File: config.mk
export PLATFORM = ihp-sg13g2
export DESIGN_NAME = pc_sequencer
export DESIGN_NICKNAME = d
export VERILOG_FILES = /design/src/rtl/pc_sequencer.sv
export SDC_FILE = /design/constraint.sdc
export NUM_CORES = 1
export LEC_CHECK = 0
export ABC_AREA = 0
export BUFFER_PORTS_ARGS = -buffer_cell sg13g2_buf_4
export CAP_MARGIN = 20
export CORE_MARGIN = 20
export CORE_UTILIZATION = 30
export CTS_CLUSTER_DIAMETER = 30
export CTS_CLUSTER_SIZE = 6
export DETAILED_ROUTE_END_ITERATION = 10
export GPL_TIMING_DRIVEN = 0
export HOLD_SLACK_MARGIN = 0.1
export SLEW_MARGIN = 15
export SYNTH_ARGS = -nofsm -noshare
export SYNTH_HDL_FRONTEND = slang
export SYNTH_SLANG_ARGS = --single-unit
File: constraint.sdc
create_clock -name clk -period 1.6 [get_ports clk]
set_input_delay 0.16 -clock clk [delete_from_list [all_inputs] [get_ports clk]]
set_output_delay 0.16 -clock clk [all_outputs]
set_load 0.05 [all_outputs]
File: src/rtl/pc_sequencer.sv
// -----------------------------------------------------------------------------
// pc_sequencer
//
// Next-PC controller for the fetch stage. It owns the PC register and picks the
// next fetch address on every falling clock edge. The sources, from highest to
// lowest priority, are:
//   - exception (optional)
//   - jump
//   - taken branch
//   - stall (hold)
//   - sequential pc + 4
// After each redirect it issues REDIRECT_BUBBLES cycles of IF/ID flush.
//
// Optional feature:
//   PC_SEQ_EXC_EN - when defined, adds the exc_req port. An exception request
//                   redirects to EXC_VECTOR with top priority. When undefined,
//                   the exception source is tied off and EXC_VECTOR has no
//                   effect.
//
// Parameters:
//   RESET_VECTOR      PC value loaded by reset
//   EXC_VECTOR        exception handler address
//   REDIRECT_BUBBLES  flush cycles after a redirect (1..3)
//
// Ports:
//   clk            pipeline clock; all state changes on its falling edge
//   reset          asynchronous, active-high
//   stall          hazard-unit hold request
//   branch_taken   branch resolved taken; branch_target is its destination
//   jump           jump request; jump_target is its destination
//   exc_req        exception request (PC_SEQ_EXC_EN only)
//   pc             current fetch address
//   pc_plus4       pc + 4, combinational
//   fetch_valid    fetched instruction is to be used
//   flush_ifid     squash IF/ID register contents
//   misalign       one-cycle pulse: redirect target had bits [1:0] != 0
//   seq_state      FSM state (BOOT=0, RUN=1, HOLD=2, FLUSH=3), for debug
// -----------------------------------------------------------------------------
module pc_sequencer #(
   parameter logic [31:0] RESET_VECTOR     = 32'h0000_0000,
   parameter logic [31:0] EXC_VECTOR       = 32'h0000_0180,
   parameter int unsigned REDIRECT_BUBBLES = 1
) (
   input  logic        clk,
   input  logic        reset,
   input  logic        stall,
   input  logic        branch_taken,
   input  logic [31:0] branch_target,
   input  logic        jump,
   input  logic [31:0] jump_target,
`ifdef PC_SEQ_EXC_EN
   input  logic        exc_req,
`endif
   output logic [31:0] pc,
   output logic [31:0] pc_plus4,
   output logic        fetch_valid,
   output logic        flush_ifid,
   output logic        misalign,
   output logic [1:0]  seq_state
);

   typedef enum logic [1:0] {
      BOOT  = 2'd0,
      RUN   = 2'd1,
      HOLD  = 2'd2,
      FLUSH = 2'd3
   } state_t;

   localparam logic [1:0] BUBBLES = REDIRECT_BUBBLES[1:0];

   state_t      state_q, state_d;
   logic [31:0] pc_q, pc_d;
   logic        fetch_valid_q, fetch_valid_d;
   logic        flush_ifid_q, flush_ifid_d;
   logic        misalign_q, misalign_d;
   logic [1:0]  bubble_cnt_q, bubble_cnt_d;

   logic        exc_s;
   logic        redirect_s;
   logic [31:0] target_s;

   // Without the exception feature the source is tied low, so the shared
   // priority mux reduces to jump > branch.
`ifdef PC_SEQ_EXC_EN
   assign exc_s = exc_req;
`else
   assign exc_s = 1'b0;
`endif

   // Redirect request and its target, in priority order.
   always_comb begin
      redirect_s = exc_s | jump | branch_taken;
      if (exc_s) begin
         target_s = EXC_VECTOR;
      end else if (jump) begin
         target_s = jump_target;
      end else begin
         target_s = branch_target;
      end
   end

   // Next-state and next-output computation.
   always_comb begin
      state_d       = state_q;
      pc_d          = pc_q;
      fetch_valid_d = 1'b0;
      flush_ifid_d  = 1'b0;
      misalign_d    = 1'b0;
      bubble_cnt_d  = bubble_cnt_q;
      case (state_q)
         BOOT: begin
            // Single settling cycle: requests, including stall, are ignored.
            state_d = RUN;
         end
         RUN, HOLD, FLUSH: begin
            if (redirect_s) begin
               // Redirect beats stall. The target is word-aligned by force and
               // the dropped low bits are reported.
               pc_d         = {target_s[31:2], 2'b00};
               misalign_d   = |target_s[1:0];
               bubble_cnt_d = BUBBLES;
               flush_ifid_d = 1'b1;
               state_d      = FLUSH;
            end else if (state_q == FLUSH) begin
               bubble_cnt_d = bubble_cnt_q - 2'd1;
               if (stall) begin
                  pc_d = pc_q;
               end else begin
                  pc_d = pc_q + 32'd4;
               end
               // On the last bubble, fall into HOLD or RUN depending on stall.
               if (bubble_cnt_q == 2'd1) begin
                  if (stall) begin
                     state_d = HOLD;
                  end else begin
                     state_d       = RUN;
                     fetch_valid_d = 1'b1;
                  end
               end else begin
                  flush_ifid_d = 1'b1;
               end
            end else if (stall) begin
               state_d = HOLD;
            end else begin
               // Also the HOLD exit: pc advances on the edge stall drops.
               state_d       = RUN;
               pc_d          = pc_q + 32'd4;
               fetch_valid_d = 1'b1;
            end
         end
         default: begin
            state_d = BOOT;
         end
      endcase
   end

   // State and registered outputs; updates on the falling edge.
   always_ff @(negedge clk or posedge reset) begin
      if (reset) begin
         state_q       <= BOOT;
         pc_q          <= RESET_VECTOR;
         fetch_valid_q <= 1'b0;
         flush_ifid_q  <= 1'b0;
         misalign_q    <= 1'b0;
         bubble_cnt_q  <= 2'd0;
      end else begin
         state_q       <= state_d;
         pc_q          <= pc_d;
         fetch_valid_q <= fetch_valid_d;
         flush_ifid_q  <= flush_ifid_d;
         misalign_q    <= misalign_d;
         bubble_cnt_q  <= bubble_cnt_d;
      end
   end

   assign pc          = pc_q;
   assign pc_plus4    = pc_q + 32'd4;
   assign fetch_valid = fetch_valid_q;
   assign flush_ifid  = flush_ifid_q;
   assign misalign    = misalign_q;
   assign seq_state   = state_q;

endmodule

Yosys cells after proc, flatten, opt, wreduce, memory -nomap -nowiden
Index checks and enable logic that the tools add are counted.
Widths: inputs -> output; s select.
{"block": "word_totals", "ff_bits": 39, "in_bits": 69, "out_inout_bits": 69, "wordCells": 42}
{"block": "classes", "addsub": 2, "eq_ne": 6, "muxes": 21, "bitwise_logic": 1, "n_reduce_logical": 6}
{"op": "$mux 32", "n": 3}
{"op": "$add 32x3->32 const B", "n": 1}
{"op": "$mux 2", "n": 6}
{"op": "$mux 1", "n": 11}
{"op": "$eq 2x1->1 const B", "n": 2}
{"op": "$eq 2x2->1 const B", "n": 2}
{"op": "$ne 4x4->1 const B", "n": 1}
{"op": "$pmux 2 s2", "n": 1}
{"op": "$reduce_and 2->1", "n": 2}
{"op": "$reduce_or 3->1", "n": 1}
{"op": "$logic_not 2->1", "n": 1}
{"op": "$ne 2x1->1 const B", "n": 1}
{"op": "$reduce_bool 2->1", "n": 1}
{"op": "$reduce_or 2->1", "n": 1}
{"op": "$sub 2x1->2 const B", "n": 1}
{"op": "$or 1x1->1", "n": 1}

Depth between registers and ports, before layout
Gate-level depths: netlist of the first run.
{"block": "logic_depth", "word_depth": 5, "depth_mapped": 7, "mapped_depth_nobuf": 5}

==> run metrics, run 1 <==
Post-Route WL=23200 um; die area=29600 um^2; most frequent cells in the layout=buf_8, buf_4, buf_1, inv_1, o21ai_1; initial antenna violation count=0; layout cell share with drive strength beyond 1=between 40 and 50%; Final Power=3900 uW; Hold Violations, Final=0; CP Data Required Time=1.44 ns; final setup TNS=-25.31 ns; GRT Residual Overflow=0; failing checks=negative setup slack; peak supply drop=3720 uV; Final setup viols=65; worst slew pin tran=0.394 ns; port bufs=approximately 130; die width=~170 um; Most common cell on crit path=buf_8; DRC=0; Max stage delay cell, worst path=dfrbpq_2; Initial DRC Count=384; routed wl Metal4=1850 um; largest net degree at the start of global routing=9; tapcell count=0; CTS max path bufs=2; Distinct cells, synth=31; Warnings, synthesis=1; FF+latch count, synth=37; Clock Latency Late Sink=0.24 ns; via count=4390; Cells after Synth=roughly 390; max incr delay on CP=approximately 0.2 ns; Crit path buffers/inverters=5; clock sinks=37; initial core utilization=31.0%; Root Driver=buf_4; Final WS setup=-0.976 ns; clock buffer count from CTS=9; vias per inst=roughly 6; number of max-cap violations=0; family with the most delay on the worst path=simple AND/OR/NAND/NOR gates; CP Launch Type=flip-flop; antenna cells=0; critical path cell sequence=buf_8 -> buf_1 -> buf_8 -> buf_8 -> and4_2 -> nand3_1 -> nor3_2 -> nand2_1 -> xnor2_1 -> buf_8; row cnt=34; ANT nets after route=0; H-tree depth=3; All-Layer GR Usage=10.2%; Clk pin slew, worst setup/hold paths=0.03 ns; commonest non-fill, non-tap cell in the layout=buf_8; routed len/inst=31.4 um; I/O pin cnt=138; HP Class=reg2reg; Slew headroom=84.3%; first-pass GRT wire length=approximately 33000 um; PwrDens=343 nW/um^2; Final GP Congestion=approximately 0.55; Pleak=0.496 uW; RSZ-0062 raised after global routing=true; 1st-pass router iterations=5; CP Max Fanout=3; CTS Hold Buffers Added=0; Synth-to-Final Area Change=117%; synthesized area=~5200 um^2; Core ar.=roughly 17000 um^2; vias in the first global route=4194; nets=806; critical path class=reg2out; detailed-routed wire length on Metal3=between 9000 and 10000 um; highest routed layer=Metal5; Avg Inst Size Synth=13.3 um^2; max-fanout violation count=0; Final Util=67.2%; CTS tree=done; WL Metal2=11800 um; Clock Skew=~0.019 ns; run status=finished, violations left; Final Max Tran Viols=0; register area share after synthesis=34.6%; Critical Path AT=approximately 2.4 ns; Critical Path End Type=output port; die height=172 um; DP HPWL=15300 um
-- layer usage --
layer	GRT usage (%)	up-vias
Metal1	-	2118
Metal3	15.2	281
Metal4	0.592	9
Metal5	0	-
Metal2	26.1	1982
-- power breakdown --
group / total, uW / internal (uW) / switching [uW]
registers: 1440 / 1360 / 75.4
logic: 1760 / 919 / 843
clock network: 704 / 286 / 418
total: 3900 / 2570 / 1340
-- flip-flops by register name (all words and copies together) (netlist names) --
signal and flops:
bubble_cnt_q 2, fetch_valid 1, flush_ifid 1, misalign 1, pc 30, seq_state 2
-- layout make-up --
type | count | area (um^2)
Fill cell | 768 | 5540
Timing Repair Buffer | 299 | 5130
Multi-Input combinational cell | 290 | 3270
Sequential cell | 37 | 1860
Buffer | 24 | 521
Clock inverter | 40 | 218
Inverter | 35 | 203
Clock buffer | 9 | 131
Tie cell | 4 | 29.0
-- worst paths after layout --
| path | cells past startpoint | from | slack, ns | end |
|---|---|---|---|---|
| max in group asynchronous | 4 | reset | 0.08 | flush_ifid |
| setup reg to reg | 13 | pc[2] | 0 | pc[23] |
| hold reg to reg | 1 | bubble_cnt_q[1] | 0.31 | bubble_cnt_q[1] |
| setup / recovery | 10 | pc[2] | -0.98 | pc_plus4[14] |
| min in group asynchronous | 2 | reset | 0.96 | seq_state[1] |
| hold / removal | 1 | bubble_cnt_q[1] | 0.31 | bubble_cnt_q[1] |
-- timing repair --
action,4_1_cts,5_1_grt
endpoints found under the setup margin,74,93
resized for setup,228,84
setup buffers,112,53
pin swaps,84,62
-- worst register-to-register path, stage by stage, from the launching register on --
cell and delay (ns):
dfrbpq_2 0.20, buf_8 0.07, nand4_1 0.10, buf_2 0.12, or4_1 0.19, buf_8 0.10, buf_16 0.07, buf_1 0.09
nor3_2 0.11, buf_1 0.10, buf_1 0.07, buf_1 0.08, a21o_1 0.11, a22oi_1 0.07
-- Yosys cell counts, drive strengths merged --
cell | count | area [um^2]
and2 | 7 | 63.5
or4 | 1 | 14.5
nor3 | 17 | 154
or3 | 1 | 12.7
dfrbpq | 37 | 1810
nand2 | 27 | 196
buf | 29 | 240
o21ai | 51 | 463
nand3b | 2 | 25.4
mux2 | 4 | 72.6
nor2 | 18 | 131
nor2b | 3 | 27.2
a22oi | 21 | 228
a21oi | 30 | 272
nor4 | 9 | 131
xnor2 | 23 | 334
or2 | 4 | 36.3
inv | 36 | 196
and3 | 3 | 38.1
nand2b | 14 | 127
nand3 | 12 | 109
a21o | 9 | 114
tielo | 1 | 7.26
nand4 | 17 | 185
xor2 | 6 | 87.1
a221oi | 5 | 72.6
and4 | 6 | 87.1
-- metrics by stage --
stage / setup slack [ns] / area [um^2] / std cells / hold slack, ns
detailed placement: -1.04 / 7790 / 561 / 0.304
global route: -1.06 / 11400 / 738 / 0.332
global placement: -0.803 / 7560 / 529 / 0.287
floorplan: -0.809 / 5630 / 396 / 0.274
finish: -0.976 / 11400 / 738 / 0.309
CTS: -0.898 / 10700 / 717 / 0.308
-- logic make-up after synthesis --
| group | Yosys count | share of synthesized area [%] |
|---|---|---|
| simple gates | 141 | 25.5 |
| compound gates | 116 | 22.0 |
| buf+inv | 65 | 8.32 |
| flops | 37 | 34.6 |
| xor+xnor | 29 | 8.04 |
| mux | 4 | 1.39 |
| other cells | 1 | 0.139 |
Note: power is estimated with default switching activity, not from simulation.
==> run 2: changes to the inputs <==
- CORE_ASPECT_RATIO: not set -> 1.75
- RECOVER_POWER: not set -> 100
==> run 2 against run 1 <==
  * Critical endpoint is now pc_plus4[18]
  * Combinational power down 14%
  * Sequential cell count did not move
  * Hold slack better by 0.019 ns
  * Die area grew 1.4%
  * First-iteration DRC count grew 4.7%
  * Wire length rose by 0.58%
  * Design area shrank 3.9%
  * The run still ends with negative setup slack unresolved
  * Total power is 0.11% lower
  * Critical path depth rose by 2
  * Clock skew decreased by 0.0076 ns
  * Largest power group unchanged
  * Utilization decreased by 2.6 points
==> run metrics, run 2 (synthesized netlist as in run 1, its figures left out) <==
Critical Path End Type=output port; I/O pin cnt=138 (unchanged); tapcell count=0 (unchanged); final setup TNS=-28.99 ns (-3.68 ns); Pleak=0.507 uW (+2.2%); worst slew pin tran=0.423 ns (+0.0294 ns); CTS tree=done; clock buffer count from CTS=9 (unchanged); CP Max Fanout=4 (+1); CP Data Required Time=1.44 ns (about the same); Synth-to-Final Area Change=109%; family with the most delay on the worst path=buffers and inverters; max-fanout violation count=0 (unchanged); Post-Route WL=23300 um (+0.58%); PwrDens=357 nW/um^2 (+3.9%); Final setup viols=90 (+38%); CP Launch Type=flip-flop; CTS Hold Buffers Added=0 (unchanged); nets=795 (-1.4%); row cnt=45 (+32%); Hold Violations, Final=0 (unchanged); Clock Skew=0.0114 ns (-0.00760 ns); die height=215 um (+25%); antenna cells=0 (unchanged); Most common cell on crit path=buf_8; ANT nets after route=0 (unchanged); RSZ-0062 raised after global routing=true; port bufs=133 (unchanged); Slew headroom=83.1% (-1.2 points); critical path cell sequence=buf_8 -> nand4_1 -> buf_2 -> buf_8 -> buf_8 -> nor4_2 -> buf_4 -> buf_8 -> nand4_1 -> buf_1 -> xnor2_1 -> buf_8; Clk pin slew, worst setup/hold paths=0.02 ns (about the same); DRC=0 (unchanged); clock sinks=37 (unchanged); initial core utilization=31.0% (about the same); largest net degree at the start of global routing=9 (unchanged); H-tree depth=3 (unchanged); Final Util=64.6% (-2.6 points); Max stage delay cell, worst path=dfrbpq_2; Critical Path AT=2.46 ns (+0.04 ns); Core ar.=16900 um^2 (about the same); die area=30000 um^2 (+1.4%); layout cell share with drive strength beyond 1=44.2% (-0.43 points); peak supply drop=4980 uV (+34%); commonest non-fill, non-tap cell in the layout=buf_4; worst slack, placed=-1.16 ns (-0.114 ns); die width=140 um (-19%); Root Driver=buf_8; max incr delay on CP=0.19 ns (about the same); Final GP Congestion=0.571 (+3.0%); critical path class=reg2out; DP Area=7790 um^2 (unchanged); most frequent cells in the layout=buf_4, buf_1, inv_1, buf_8, o21ai_1; DP HPWL=15400 um (+0.76%); Non-Filler Cell Area, Final=10900 um^2 (-3.9%); run status=finished, violations left; vias per inst=6.10 (+2.6%); CTS max path bufs=2 (unchanged); max reg flops=30 (unchanged); Final WS setup=-1.02 ns (-0.0471 ns); Initial DRC Count=402 (+4.7%); vias in the first global route=4301 (+2.6%); HP Class=reg2reg; first-pass GRT wire length=32900 um (+1.3%); number of max-cap violations=0 (unchanged); failing checks=negative setup slack; 1st-pass router iterations=4 (-1); via count=4437 (+1.1%); All-Layer GR Usage=10.2% (+0.061 points); GRT Residual Overflow=0 (unchanged); Clock Latency Late Sink=0.22 ns (-0.02 ns); routed len/inst=32.1 um (+2.1%); Crit path buffers/inverters=8 (+3); Final Max Tran Viols=0 (unchanged); initial antenna violation count=0 (unchanged)
==> run 2: final timing paths <==
kind	from	slack, ns	to	depth (start not counted)
setup / recovery	pc[2]	-1.02	pc_plus4[18]	12
hold / removal	bubble_cnt_q[1]	0.33	bubble_cnt_q[1]	1
setup reg to reg	pc[2]	-0.91	pc[25]	25
hold reg to reg	bubble_cnt_q[1]	0.33	bubble_cnt_q[1]	1
max in group asynchronous	reset	-0.05	pc[21]	4
min in group asynchronous	reset	1.30	seq_state[0]	3
==> run 2: report_power, final <==
part	internal, uW	total, uW	switching, uW
sequential	1360	1470	110
clock	492	908	416
combinational	745	1520	773
==> run 2: area by class of cell <==
class                           count  area [um^2]
Inverter                           35          205
Fill cell                         816         5980
Multi-Input combinational cell    290         3280
Sequential cell                    37         1860
Tie cell                            4         29.0
Timing Repair Buffer              287         4600
Clock buffer                        9          212
Clock inverter                     40          218
Buffer                             25          521
==> run 2: through the flow <==
step | instances | power (uW) | hold WS, ns
2_1_floorplan | 396 | 2190 | 0.274
3_3_place_gp | 529 | 2640 | 0.286
3_5_place_dp | 561 | 2680 | 0.299
4_1_cts | 749 | 3790 | 0.304
5_1_grt | 727 | 4060 | 0.343
6_report | 727 | 3900 | 0.328
==> run 2: repair_timing <==
action | 4_1_cts | 5_1_grt
gates resized for setup | 179 | 84
setup endpoints to repair | 70 | 72
setup buffers | 166 | 31
pin swaps | 65 | 43
==> run 2: layer usage <==
layer / part of all wire, % / up-vias / global-route usage [%] / routed length (um)
Metal1: - / 2085 / - / -
Metal2: 54 / 2089 / 28.2 / 12500
Metal3: 38 / 260 / 13.5 / 8820
Metal4: 8.3 / 3 / 1.19 / 1930
Metal5: 0.15 / - / 0 / 36
